## config.mk

```make
export PLATFORM = ihp-sg13g2
export DESIGN_NAME = elevator_call_dispatcher
export DESIGN_NICKNAME = d
export VERILOG_FILES = /design/src/rtl/elevator_call_dispatcher.sv
export SDC_FILE = /design/constraint.sdc
export NUM_CORES = 1
export LEC_CHECK = 0
export CORE_UTILIZATION = 56
export DETAILED_ROUTE_END_ITERATION = 8
export DONT_BUFFER_PORTS = 1
export PLACE_DENSITY = 0.68
export SYNTH_ARGS = -nofsm -noshare
export SYNTH_HDL_FRONTEND = slang
export SYNTH_SLANG_ARGS = --single-unit
```

## constraint.sdc

```tcl
create_clock -name clk -period 6.6 [get_ports clk]
set_input_delay 1.32 -clock clk [delete_from_list [all_inputs] [get_ports clk]]
set_output_delay 1.32 -clock clk [all_outputs]
set_load 0.1 [all_outputs]
```

## src/rtl/elevator_call_dispatcher.sv

```systemverilog
// SCAN call dispatcher: latches cabin and hall calls and steers the elevator
// core toward the next floor to serve in the current sweep direction.
module elevator_call_dispatcher #(
  parameter int unsigned BUTTONS_WIDTH = 8,
  parameter int unsigned LEVEL_WIDTH   = 3
) (
  input  logic                     clk,
  input  logic                     reset,
  input  logic [BUTTONS_WIDTH-1:0] btn_in,
  input  logic [BUTTONS_WIDTH-1:0] btn_up_out,
  input  logic [BUTTONS_WIDTH-1:0] btn_down_out,
  input  logic [LEVEL_WIDTH-1:0]   current_level,
  input  logic                     at_floor,
  input  logic                     serve_done,
  input  logic                     overload,
  output logic [BUTTONS_WIDTH-1:0] pend_in,
  output logic [BUTTONS_WIDTH-1:0] pend_up,
  output logic [BUTTONS_WIDTH-1:0] pend_down,
  output logic [LEVEL_WIDTH-1:0]   target_level,
  output logic                     move_up,
  output logic                     move_down,
  output logic                     stop_req,
  output logic                     direction
);
  localparam int unsigned BW = BUTTONS_WIDTH;
  localparam int unsigned LW = LEVEL_WIDTH;
  localparam logic [LW-1:0] TOP        = LW'(BW - 1);
  localparam logic [BW-1:0] UP_VALID   = {1'b0, {(BW-1){1'b1}}};
  localparam logic [BW-1:0] DOWN_VALID = {{(BW-1){1'b1}}, 1'b0};

  typedef enum logic [1:0] {IDLE, UP, DOWN, SERVE} state_t;

  state_t        state, state_nxt;
  logic [LW-1:0] lvl, target_nxt, up_target, down_target;
  logic [BW-1:0] above_m, below_m, at_m, any_raw;
  logic [BW-1:0] clr_in, clr_up, clr_down;
  logic [BW-1:0] eff_in, eff_up, eff_down, any_eff, up_cand, down_cand;
  logic          req_above, req_below, req_here, accept, ahead, dir_nxt;
  logic          up_found, down_found;

  assign lvl = (32'(current_level) >= BW) ? TOP : current_level;

  // Floor masks relative to the cabin position
  always_comb begin
    above_m = '0;
    below_m = '0;
    at_m    = '0;
    for (int f = 0; f < int'(BW); f++) begin
      above_m[f] = LW'(f) > lvl;
      below_m[f] = LW'(f) < lvl;
      at_m[f]    = LW'(f) == lvl;
    end
  end

  assign any_raw   = pend_in | pend_up | pend_down;
  assign req_above = |(any_raw & above_m);
  assign req_below = |(any_raw & below_m);

  // Calls retired by an accepted stop; the opposite hall call goes too when the sweep ends here
  always_comb begin
    clr_in   = '0;
    clr_up   = '0;
    clr_down = '0;
    accept   = (state == SERVE) && serve_done && !overload;
    if (accept) begin
      clr_in = at_m;
      if (lvl == TOP || lvl == '0) begin
        clr_up   = at_m;
        clr_down = at_m;
      end else if (direction) begin
        clr_up = at_m;
        if (!req_above) clr_down = at_m;
      end else begin
        clr_down = at_m;
        if (!req_below) clr_up = at_m;
      end
    end
  end

  assign eff_in   = pend_in & ~clr_in;
  assign eff_up   = pend_up & ~clr_up;
  assign eff_down = pend_down & ~clr_down;
  assign any_eff  = eff_in | eff_up | eff_down;
  assign req_here = |(any_eff & at_m);

  // Nearest call ahead in each sweep, else the far end of all outstanding calls
  always_comb begin
    up_cand     = (eff_in | eff_up) & (above_m | (at_floor ? at_m : '0));
    down_cand   = (eff_in | eff_down) & (below_m | (at_floor ? at_m : '0));
    up_target   = lvl;
    down_target = lvl;
    up_found    = 1'b0;
    down_found  = 1'b0;
    for (int f = int'(BW) - 1; f >= 0; f--) begin
      if (up_cand[f]) begin
        up_target = LW'(f);
        up_found  = 1'b1;
      end
    end
    for (int f = 0; f < int'(BW); f++) begin
      if (down_cand[f]) begin
        down_target = LW'(f);
        down_found  = 1'b1;
      end
    end
    if (!up_found) begin
      for (int f = 0; f < int'(BW); f++) begin
        if (any_eff[f]) up_target = LW'(f);
      end
    end
    if (!down_found) begin
      for (int f = int'(BW) - 1; f >= 0; f--) begin
        if (any_eff[f]) down_target = LW'(f);
      end
    end
  end

  always_comb begin
    state_nxt  = state;
    dir_nxt    = direction;
    target_nxt = target_level;
    ahead      = direction ? req_above : req_below;
    case (state)
      IDLE: begin
        target_nxt = lvl;
        if (req_here && at_floor) begin
          state_nxt = SERVE;
        end else if (req_above && req_below) begin
          state_nxt  = direction ? UP : DOWN;
          target_nxt = direction ? up_target : down_target;
        end else if (req_above) begin
          state_nxt  = UP;
          dir_nxt    = 1'b1;
          target_nxt = up_target;
        end else if (req_below) begin
          state_nxt  = DOWN;
          dir_nxt    = 1'b0;
          target_nxt = down_target;
        end
      end
      UP: begin
        target_nxt = up_target;
        if (at_floor && up_target == lvl) begin
          state_nxt  = SERVE;
          target_nxt = lvl;
        end else if (!req_above) begin
          state_nxt  = IDLE;
          target_nxt = lvl;
        end
      end
      DOWN: begin
        target_nxt = down_target;
        if (at_floor && down_target == lvl) begin
          state_nxt  = SERVE;
          target_nxt = lvl;
        end else if (!req_below) begin
          state_nxt  = IDLE;
          target_nxt = lvl;
        end
      end
      SERVE: begin
        target_nxt = lvl;
        if (accept) begin
          if (ahead) begin
            state_nxt  = direction ? UP : DOWN;
            target_nxt = direction ? up_target : down_target;
          end else begin
            dir_nxt = ~direction;
            if (direction ? req_below : req_above) begin
              state_nxt  = direction ? DOWN : UP;
              target_nxt = direction ? down_target : up_target;
            end else begin
              state_nxt = IDLE;
            end
          end
        end
      end
      default: state_nxt = IDLE;
    endcase
  end

  always_ff @(posedge clk or posedge reset) begin
    if (reset) begin
      state        <= IDLE;
      pend_in      <= '0;
      pend_up      <= '0;
      pend_down    <= '0;
      target_level <= '0;
      move_up      <= 1'b0;
      move_down    <= 1'b0;
      stop_req     <= 1'b0;
      direction    <= 1'b1;
    end else begin
      state        <= state_nxt;
      pend_in      <= eff_in | btn_in;
      pend_up      <= eff_up | (btn_up_out & UP_VALID);
      pend_down    <= eff_down | (btn_down_out & DOWN_VALID);
      target_level <= target_nxt;
      move_up      <= (state_nxt == UP);
      move_down    <= (state_nxt == DOWN);
      stop_req     <= (state_nxt == SERVE);
      direction    <= dir_nxt;
    end
  end
endmodule

```

* Word level (Yosys, flattened, before mapping)
Index checks and enable logic that the tools add are counted.
Storage, ports and cells: flip-flop bits (word level) 33, input port bits 32
Operators by class: magnitude comparators 14, equality and inequality tests 21, multiplexer cells 96, bitwise gates (word level) 22, reductions and logical operators 15
Operators by type and width (number):
- $mux 3 | 46
- $mux 8 | 10
- $or 8x8->8 | 8
- $and 8x8->8 | 7
- $mux 2 | 13
- $mux 1 | 24
- $not 8->8 | 3
- $reduce_or 8->1 | 3
- $eq 3x3->1 const A | 4
- $gt 3x3->1 const A | 4
- $pmux 3 s4 | 1
- $lt 3x3->1 const A | 3
- $and 8x7->8 | 1
- $eq 2x2->1 const B | 4
- $ne 2x2->1 const B | 4
- $or 7x8->8 | 1
- $or 8x7->8 | 1
- $pmux 2 s4 | 1
- $eq 2x3->1 const A | 2
- $eq 3x3->1 | 2
- $gt 2x3->1 const A | 2
- $logic_and 1x1->1 | 6
- $lt 1x3->1 const A | 2
- $lt 2x3->1 const A | 2
- 13 further kinds | 14

* Depth between registers and ports, before layout
Gate-level depths: netlist (run 1).
depth in word-level cells 34, gate-level depth with buffers 16, depth with buffers taken out 12

* Worst setup path before layout (run 1)
Ideal clock, no wire load.
path kind input -> register, start point input port overload, end point register stop_req, setup time 119 ps, arrival time 3198 ps, required time 6481 ps, path slack 3283 ps, stages 14, path buffers 2, path through nand3b_1 -> buf_2 -> nor4_2 -> a221oi_1 -> or4_1 -> a221oi_1 -> and4_1 -> buf_8 -> o21ai_1 -> a22oi_1 -> xnor2_1 -> nor2b_2 -> or3_2 -> a21o_1
On the way: cells in the longest elaborated chain, start to end 29
Ends and longest elaborated chain:
- from (decl) | RTL line 15 | input logic overload,
- $logic_not 1->1 (*) | RTL line 64 | accept = (state == SERVE) && serve_done && !overload;
- $logic_and 1x1->1 (*) | RTL line 64
- $mux 8 | RTL line 65 | if (accept) begin
- $not 8->8, on equally long branches | RTL line 80, 81, 82
- $and 8x8->8, on equally long branches | RTL line 80, 81, 82
- $or 8x8->8, on equally long branches | RTL line 89, 83, 88
- $and 8x8->8, on equally long branches | RTL line 89, 88
- $mux 3, on equally long branches (8 in series) | RTL line 101, 95
- $mux 3, on equally long branches (8 in series) | RTL line 113, 108
- $mux 3, on equally long branches | RTL line 111, 106
- $eq 3x3->1, on equally long branches | RTL line 153, 143
- $logic_and 1x1->1, on equally long branches | RTL line 153, 143
- $mux 2, on equally long branches | RTL line 153, 143
- $pmux 2 s4 (*) | RTL line 123 | case (state)
- $eq 2x2->1 (*) | RTL line 201 | stop_req <= (state_nxt == SERVE);
- to (signal assigned) | RTL line 201
- to (decl) | RTL line 22 | output logic stop_req,
Every way passes the cells marked *; elsewhere a longest branch is shown, timed or not. A chain may end at the register's enable or synchronous reset.

* Worst setup path after layout (run 1)
start point input port overload, end point register state[1]
On the way: cells in the longest elaborated chain, start to end 28
Ends and longest elaborated chain:
- $logic_not 1->1 (*) | RTL line 64
- $logic_and 1x1->1 (*) | RTL line 64
- $mux 8 | RTL line 65
- $not 8->8, on equally long branches | RTL line 80, 81, 82
- $and 8x8->8, on equally long branches | RTL line 80, 81, 82
- $or 8x8->8, on equally long branches | RTL line 89, 83, 88
- $and 8x8->8, on equally long branches | RTL line 89, 88
- $mux 3, on equally long branches (8 in series) | RTL line 101, 95
- $mux 3, on equally long branches (8 in series) | RTL line 113, 108
- $mux 3, on equally long branches | RTL line 111, 106
- $eq 3x3->1, on equally long branches | RTL line 153, 143
- $logic_and 1x1->1, on equally long branches | RTL line 153, 143
- $mux 2, on equally long branches | RTL line 153, 143
- $pmux 2 s4 (*) | RTL line 123
- via state_nxt[1] | RTL line 33 | state_t state, state_nxt;
- to (signal assigned) | RTL line 194 | state <= state_nxt;
- to (decl) | RTL line 33
Mark *: on every way through the listed nets, which the timed path passes. The rest lies on a longest branch.

==> results of run 1 <==
## registers in the layout, indices dropped and copies added (netlist names)
signal,cells
pend_down,8
pend_in,8
pend_up,8
target_level,3
state,2
direction,1
move_down,1
move_up,1
stop_req,1
## cell usage after synthesis
cell | count | area (um2)
o21ai_1 | 59 | 535
nor2_1 | 40 | 290
nand2_1 | 37 | 269
dfrbpq_1 | 33 | 1620
a21oi_1 | 28 | 254
buf_1 | 23 | 167
a21o_1 | 21 | 267
nand2b_1 | 21 | 191
nor3_1 | 20 | 181
a221oi_1 | 19 | 276
nand4_1 | 19 | 207
and2_1 | 18 | 163
inv_1 | 17 | 92.5
nand3_1 | 15 | 136
a22oi_1 | 13 | 141
or2_1 | 9 | 81.6
or3_1 | 9 | 114
nor3_2 | 8 | 131
buf_8 | 7 | 165
nand3b_1 | 7 | 88.9
and3_1 | 6 | 76.2
nor2b_1 | 6 | 54.4
and4_1 | 5 | 72.6
buf_4 | 5 | 72.6
or4_1 | 5 | 72.6
nor4_1 | 4 | 43.5
xnor2_1 | 4 | 58.1
buf_2 | 3 | 27.2
buf_16 | 2 | 90.7
nand2_2 | 2 | 21.8
nor2_2 | 2 | 21.8
nor2b_2 | 2 | 25.4
nor4_2 | 2 | 43.5
or2_2 | 2 | 21.8
inv_4 | 1 | 10.9
mux2_1 | 1 | 18.1
or3_2 | 1 | 14.5
## stage by stage
step	power, W	hold WS (ps)	cells
final	0.000474	369	470
after global routing	0.000497	389	470
after CTS	0.000476	370	470
after detailed placement	0.000368	360	454
after global placement	0.000367	360	454
after floorplan	0.000361	515	476
## cells by family (layout without fill, tap and decap cells)
logic type	count (synthesis)	after routing	share of synthesized area
xor gates and xnor gates	4	4	0.00950
muxes	1	1	0.00297
buffers and inverters	58	52	0.102
AOI/OAI and AO/OA	140	140	0.241
DFF	33	33	0.264
and+or+nand+nor	240	240	0.380
## report_power, final
group | switching (W) | internal [W]
sequential | 0.0000326 | 0.000262
combinational | 0.0000457 | 0.0000265
clock | 0.0000534 | 0.0000531
total | 0.000132 | 0.000342
## cell type report
type	instances	area [um2]	area share
inverters	18	103	0.0176
clock inverters	7	38.1	0.00647
multi-input cells	385	3870	0.657
flip-flops and latches	33	1620	0.274
repair buffers	18	131	0.0222
clock buffers	9	131	0.0222
## path summary, 6_finish.rpt
check | cells past startpoint | from | to
max | 12 | overload | state[1]
min | 2 | direction | direction
max reg2reg | 13 | pend_down[6] | stop_req
min reg2reg | 2 | direction | direction
max in group asynchronous | 4 | reset | pend_up[3]
min in group asynchronous | 1 | reset | pend_up[1]
## tightest hold or removal path, delay by kind of cell (launching register included)
| family | cells | cell delay (ps) |
|---|---|---|
| flip-flops | 1 | 230 |
| AO/OA/AOI/OAI | 2 | 110 |
## per-layer routing
metal   wire (um)  track usage  vias to the layer above
Metal4       1150      0.00599                        2
Metal3       7180        0.177                      184
Metal5         23            0                        -
Metal2       6280        0.243                     1654
Metal1          -            -                     1727
==> flow_summary.toml, run 1 <==
[final_layout]
final_util = 0.554
nets = 497
diodes = 0
final_cell_mix = "o21ai_1 (59), nor2_1 (40), nand2_1 (37)"
stdcell_area_mm2 = 0.00589
syn_to_final_growth_pct = -3.65
final_common_cell = "o21ai_1"
drive_gt1_frac = 0.0617
nFillCells = 611

[worst_setup_path]
worstPathCellList = "nand3b_1, or2_1, nor3_1, nand4_1, a221oi_1, nand4_1, nand2_1, nand4_1, a221oi_1, a22oi_1, nand4_1, nor2b_1"
critPathRequiredTime_ps = 6700
cp.arrival_ps = 4010
critPathSlowestCell = "a221oi_1"
criticalPathCategory = "in -> reg"
startpoint_type = "input port"
slowest_delay_ps = 480
worst-path-buf-inv = 0
worstPathMaxFanout = 6
cpLargestDelayFamily = "simple AND/OR/NAND/NOR gates"
r2r_setup_slack_ps = 3340
crit_top_cell = "nand4_1"
endpoint_kind = "flop"

[routing]
vias = 3567
routed_wl_mm = 14.6
ant_nets = 0
drtIter0Drc = 427
via_per_inst = 7.59
first_pass_iters = 4
wl_per_cell_um = 31.1
post-route-drc-count = 0

[yosys]
syn_nets = 508
synthDistinctLibCells = 37
ys.warnings.count = 1
syn_inst = 476
yosysSeqAreaShare = 0.264
synth.avg_cell_area_um2 = 12.8
syn_area_mm2 = 0.00611
yosys_register_bits = 33

[timing]
min_period_over_period = 0.593
worst_slew_pin_slew_ps = 565
setup_violations = 0
maxSlewViolCount = 0
fin_ws_ps = 2690
fmax_ghz = 0.256
hold_violations = 0
grt_setup_unrepaired = "false"
finalSetupTns_ps = 0
drv_fanout = 0
post-route-min-period_ps = 3910
finClkSkew_ps = 16.4
max_slew_margin = 0.775

[clock_network]
cts_buffers = 9
cts_tree = "done"
post_cts_resized = 0
ctsHoldBuffers = 0
htreeDepth = 3
clockBufferDepth = 2
post-cts-setup-buffers = 0
cts.sinks = 33
clk_pin_slew_ps = 40
root_buffer = "buf_4"
clkLatencyLatePin_ps = 240

[global_routing]
grt_remaining_overflow = 0
grt_pass1_wl_mm = 22.9
grt_pass1_vias = 3503
grt_max_degree = 38
antenna_found_initial = 0
grt_usage = 0.104

[die]
boundaryPins = 63
core_mm2 = 0.0106
initial_core_util = 0.575
dieArea_mm2 = 0.0195
n_tap_cell = 0
placementRows = 27
die_y_um = 139
die_x_um = 139

[placement]
gp_congestion = 0.552
place_area_mm2 = 0.00572
dp_slack_ps = 2550
place_hpwl_mm = 11.5
port_buffers = 0

[run_status]
status = "finished clean"

[job]
cap_violations = 0

[power]
power_leakage_nw = 319
vdd_drop_max_mv = 1.16
p_per_area_mw_per_mm2 = 80.4

[hold_path]
hold_class = "reg -> reg"
Power figures use the tool's default switching activity.
==> run 2, diff against run 1 <==
--- a/config.mk
+++ b/config.mk
@@ -8,7 +8,7 @@
 export CORE_UTILIZATION = 56
 export DETAILED_ROUTE_END_ITERATION = 8
 export DONT_BUFFER_PORTS = 1
-export PLACE_DENSITY = 0.68
+export PLACE_DENSITY = 0.71
 export SYNTH_ARGS = -nofsm -noshare
 export SYNTH_HDL_FRONTEND = slang
 export SYNTH_SLANG_ARGS = --single-unit
==> constraint.sdc (replaced) <==
create_clock -name clk -period 3.4 [get_ports clk]
set_input_delay 0.68 -clock clk [delete_from_list [all_inputs] [get_ports clk]]
set_output_delay 0.68 -clock clk [all_outputs]
set_load 0.1 [all_outputs]
==> flow_summary.toml, run 2 (synthesis results as in run 1) <==
[worst_setup_path]
worstPathCellList = "nand3b_1, buf_4, nor4_2, nand4_1, a22oi_1, or3_1, o21ai_1, o21ai_1, nand3b_1, nand2_1, nor4_1, nor2b_1"
reg2regPathDepth = 15
cp.arrival_ps = 3020
r2r_end = "stop_req"
criticalPathCategory = "in -> reg"
r2r_setup_slack_ps = 680
worst-path-buf-inv = 1
worstSetupPathDepth = 12
startpoint_type = "input port"
reg2reg_from = "state[0]"
critPathSlowestCell = "a22oi_1"
endpoint_kind = "flop"
cpLargestDelayFamily = "simple AND/OR/NAND/NOR gates"
critPathRequiredTime_ps = 3510
slowest_delay_ps = 340
worstPathMaxFanout = 6

[final_layout]
syn_to_final_growth_pct = 0.861
diodes = 0
drive_gt1_frac = 0.0592
final_cell_mix = "o21ai_1 (59), buf_1 (54), nor2_1 (40)"
nets = 534
final_common_cell = "o21ai_1"
stdcell_area_mm2 = 0.00617
nFillCells = 625
top_regs = "pend_down (8), pend_in (8), pend_up (8)"
final_util = 0.580

[placement]
gp_congestion = 0.551
port_buffers = 0
place_hpwl_mm = 11.9
place_area_mm2 = 0.00600
dp_slack_ps = 341

[routing]
via_per_inst = 7.46
wl_per_cell_um = 29.6
drtIter0Drc = 368
first_pass_iters = 5
wl_metal4_mm = 1.31
wl_metal2_mm = 6.56
vias = 3780
ant_nets = 0
wl_metal3_mm = 7.03
post-route-drc-count = 0
routed_wl_mm = 15.0

[clock_network]
clk_pin_slew_ps = 40
htreeDepth = 3
clockBufferDepth = 2
cts.sinks = 33
clkLatencyLatePin_ps = 240
post-cts-setup-buffers = 0
cts_buffers = 9
root_buffer = "buf_4"
cts_tree = "done"
ctsHoldBuffers = 0
post_cts_resized = 0

[timing]
hold_violations = 0
fin_ws_ps = 492
finalSetupTns_ps = 0
max_slew_margin = 0.784
finClkSkew_ps = 14.9
worst_slew_pin_slew_ps = 543
drv_fanout = 0
fmax_ghz = 0.344
grt_setup_unrepaired = "false"
maxSlewViolCount = 0
min_period_over_period = 0.855
post-route-min-period_ps = 2910
setup_violations = 0

[power]
power_leakage_nw = 298
power_w = 0.000932
p_per_area_mw_per_mm2 = 151
vdd_drop_max_mv = 2.55

[hold_path]
hold_path_end = "direction"
hold_start = "direction"
whs_path_depth = 2
hold_class = "reg -> reg"

[die]
die_y_um = 139
dieArea_mm2 = 0.0195
core_mm2 = 0.0106
placementRows = 27
die_x_um = 139
initial_core_util = 0.575
boundaryPins = 63
n_tap_cell = 0

[global_routing]
antenna_found_initial = 0
grt_pass1_wl_mm = 23.6
grt_remaining_overflow = 0
grt_max_degree = 38
grt_usage = 0.107
grt_pass1_vias = 3528

[run_status]
status = "finished clean"

[job]
cap_violations = 0
-- run 2: cell count changes in the layout (fill, tap and decap cells not counted), sizes merged --
cell / delta
buf: +37
-- run 2: through the flow --
| stage | std cells | hold slack, ps |
|---|---|---|
| 2_1_floorplan | 476 | 515 |
| 3_3_place_gp | 491 | 352 |
| 3_5_place_dp | 491 | 354 |
| 4_1_cts | 507 | 369 |
| 5_1_grt | 507 | 392 |
| 6_report | 507 | 360 |
-- run 2: worst reg2reg max path: cells and delay by family (launching register included) --
kind,cells,stage delay [ps]
AO/OA/AOI/OAI,6,900
AND/OR/NAND/NOR,5,840
buffers and inverters,4,640
flip-flops,1,250
-- run 2: cell type report --
| class | count | area (um2) | area share |
|---|---|---|---|
| multi-input combinational | 385 | 3870 | 0.628 |
| clock buffer | 9 | 131 | 0.0212 |
| sequential | 33 | 1620 | 0.262 |
| timing repair buffer | 55 | 406 | 0.0659 |
| clock inverter | 7 | 38.1 | 0.00618 |
| inverter | 18 | 103 | 0.0168 |
-- run 2: how the worst max path moves through the flow --
| stage | start | endpoint | slack, ps |
|---|---|---|---|
| after floorplan | overload | stop_req | 720 |
| after global placement | overload | stop_req | 340 |
| after detailed placement | overload | stop_req | 340 |
| after CTS | overload | stop_req | 570 |
| after global routing | overload | stop_req | 340 |
| final | overload | state[1] | 490 |
-- run 2: per-layer routing --
layer / part of all wire / vias up / global-route usage
Metal4: 0.087 / 13 / 0.00216
Metal1: - / 1799 / -
Metal5: 0.0065 / - / 0
Metal2: 0.44 / 1720 / 0.263
Metal3: 0.47 / 248 / 0.173
-- run 2: power by group --
part,switching (W),internal [W],total (W)
combinational,0.000104,0.0000543,0.000158
clock,0.000112,0.000103,0.000216
sequential,0.0000500,0.000508,0.000558
total,0.000266,0.000666,0.000932
==> run 3, diff against run 2 <==
--- a/config.mk
+++ b/config.mk
@@ -5,6 +5,7 @@
 export SDC_FILE = /design/constraint.sdc
 export NUM_CORES = 1
 export LEC_CHECK = 0
+export CORE_ASPECT_RATIO = 0.6
 export CORE_UTILIZATION = 56
 export DETAILED_ROUTE_END_ITERATION = 8
 export DONT_BUFFER_PORTS = 1
==> flow_summary.toml, run 3 (synthesis results as in run 1) <==
[routing]
drtIter0Drc = 447
ant_nets = 0
vias = 3740
post-route-drc-count = 0
wl_per_cell_um = 31.5
via_per_inst = 7.36
routed_wl_mm = 16.0
first_pass_iters = 5

[worst_setup_path]
r2r_setup_slack_ps = 630
cpLargestDelayFamily = "simple AND/OR/NAND/NOR gates"
reg2reg_from = "pend_down[6]"
worst-path-buf-inv = 0
startpoint_type = "input port"
endpoint_kind = "flop"
criticalPathCategory = "in -> reg"
critPathSlowestCell = "nand4_1"
r2r_end = "state[1]"
worstPathCellList = "nand3b_1, or2_1, nor3_1, nand4_1, a221oi_1, nand4_1, nand2_1, nand4_1, a221oi_1, a22oi_1, nand4_1, nor2b_1"
crit_top_cell = "nand4_1"
cp-startpoint = "overload"
worstSetupPathDepth = 12
crit_end = "state[1]"
cp.arrival_ps = 3000
reg2regPathDepth = 13
critPathRequiredTime_ps = 3510
slowest_delay_ps = 350
worstPathMaxFanout = 5

[global_routing]
grt_use_metal4 = 0.00503
top_usage_layer = "Metal2"
grt_usage = 0.112
antenna_found_initial = 0
grt_max_degree = 38
use_metal2 = 0.230
grt_pass1_vias = 3716
grt_pass1_wl_mm = 25.0
use_metal3 = 0.212
grt_remaining_overflow = 0

[final_layout]
final_util = 0.578
drive_gt1_frac = 0.0591
nFillCells = 622
final_cell_mix = "o21ai_1 (59), buf_1 (55), nor2_1 (40)"
diodes = 0
syn_to_final_growth_pct = 0.891
final_common_cell = "o21ai_1"
top_regs = "pend_down (8), pend_in (8), pend_up (8)"
nets = 535

[power]
power_leakage_nw = 301
seqPwrFrac = 0.601
internal_power_w = 0.000666
vdd_drop_max_mv = 1.65
net-switching-power_w = 0.000264
comb_power_share = 0.175
pwr-share-clk = 0.224
p_sw_frac = 0.284
p_per_area_mw_per_mm2 = 151

[die]
die_x_um = 170
dieArea_mm2 = 0.0197
boundaryPins = 63
core_mm2 = 0.0107
placementRows = 21
initial_core_util = 0.573
die_y_um = 116
n_tap_cell = 0

[clock_network]
post_cts_resized = 0
root_buffer = "buf_4"
clockBufferDepth = 2
cts.sinks = 33
ctsHoldBuffers = 0
cts_tree = "done"
htreeDepth = 3
clkLatencyLatePin_ps = 230
post-cts-setup-buffers = 0
clk_pin_slew_ps = 40
cts_buffers = 9

[timing]
worst_slew_pin_slew_ps = 540
finClkSkew_ps = 7.45
fmax_ghz = 0.346
min_period_over_period = 0.849
post-route-min-period_ps = 2890
max_slew_margin = 0.785
drv_fanout = 0
setup_violations = 0
maxSlewViolCount = 0
hold_violations = 0
finalSetupTns_ps = 0
fin_ws_ps = 512
grt_setup_unrepaired = "false"

[hold_path]
hold_class = "reg -> reg"
hold_start = "direction"

[run_status]
status = "finished clean"

[placement]
place_hpwl_mm = 12.8
dp_slack_ps = 336
gp_congestion = 0.581
port_buffers = 0

[job]
cap_violations = 0
run 3: cell count changes in the layout (fill, tap and decap cells not counted):
cell,previous run,this run
buf_1,54,55
buf_2,0,1
buf_4,10,9
run 3: per-layer routing:
metal	up-vias	wire, um
Metal5	-	119
Metal1	1806	-
Metal4	12	947
Metal3	185	8460
Metal2	1737	6490
run 3: per-stage QoR:
step | cell area [um2] | total power (W) | std cells | hold WS, ps
5_1_grt | 6170 | 0.000973 | 508 | 461
4_1_cts | 6170 | 0.000934 | 508 | 393
2_1_floorplan | 6110 | 0.000701 | 476 | 515
3_5_place_dp | 6000 | 0.000722 | 492 | 383
6_report | 6170 | 0.000930 | 508 | 407
3_3_place_gp | 6000 | 0.000719 | 492 | 394
run 3: worst min path at each step:
stage | to | slack [ps] | cells after the start
CTS | direction | 390 | 2
finish | direction | 410 | 2
global route | direction | 460 | 2
global placement | direction | 390 | 2
detailed placement | direction | 380 | 2
floorplan | pend_down[4] | 510 | 4
run 3: cell type report:
class,count,area (um2),area share
Inverter,18,103,0.0168
Clock inverter,7,38.1,0.00618
Sequential cell,33,1620,0.262
Clock buffer,9,131,0.0212
Timing Repair Buffer,56,408,0.0662
Multi-Input combinational cell,385,3870,0.628
run 3: worst min-delay path: stages, from the launching register on:
cell and delay [ps]:
dfrbpq_1 260, o21ai_1 70, o21ai_1 40
run 3: power groups by stage:
stage          sequential (W)  combinational, W  clock (W)
6_report             0.000558          0.000163   0.000208
5_1_grt              0.000560          0.000178   0.000236
4_1_cts              0.000559          0.000158   0.000217
3_5_place_dp         0.000565          0.000157          0
3_3_place_gp         0.000565          0.000154          0
2_1_floorplan        0.000573          0.000128          0
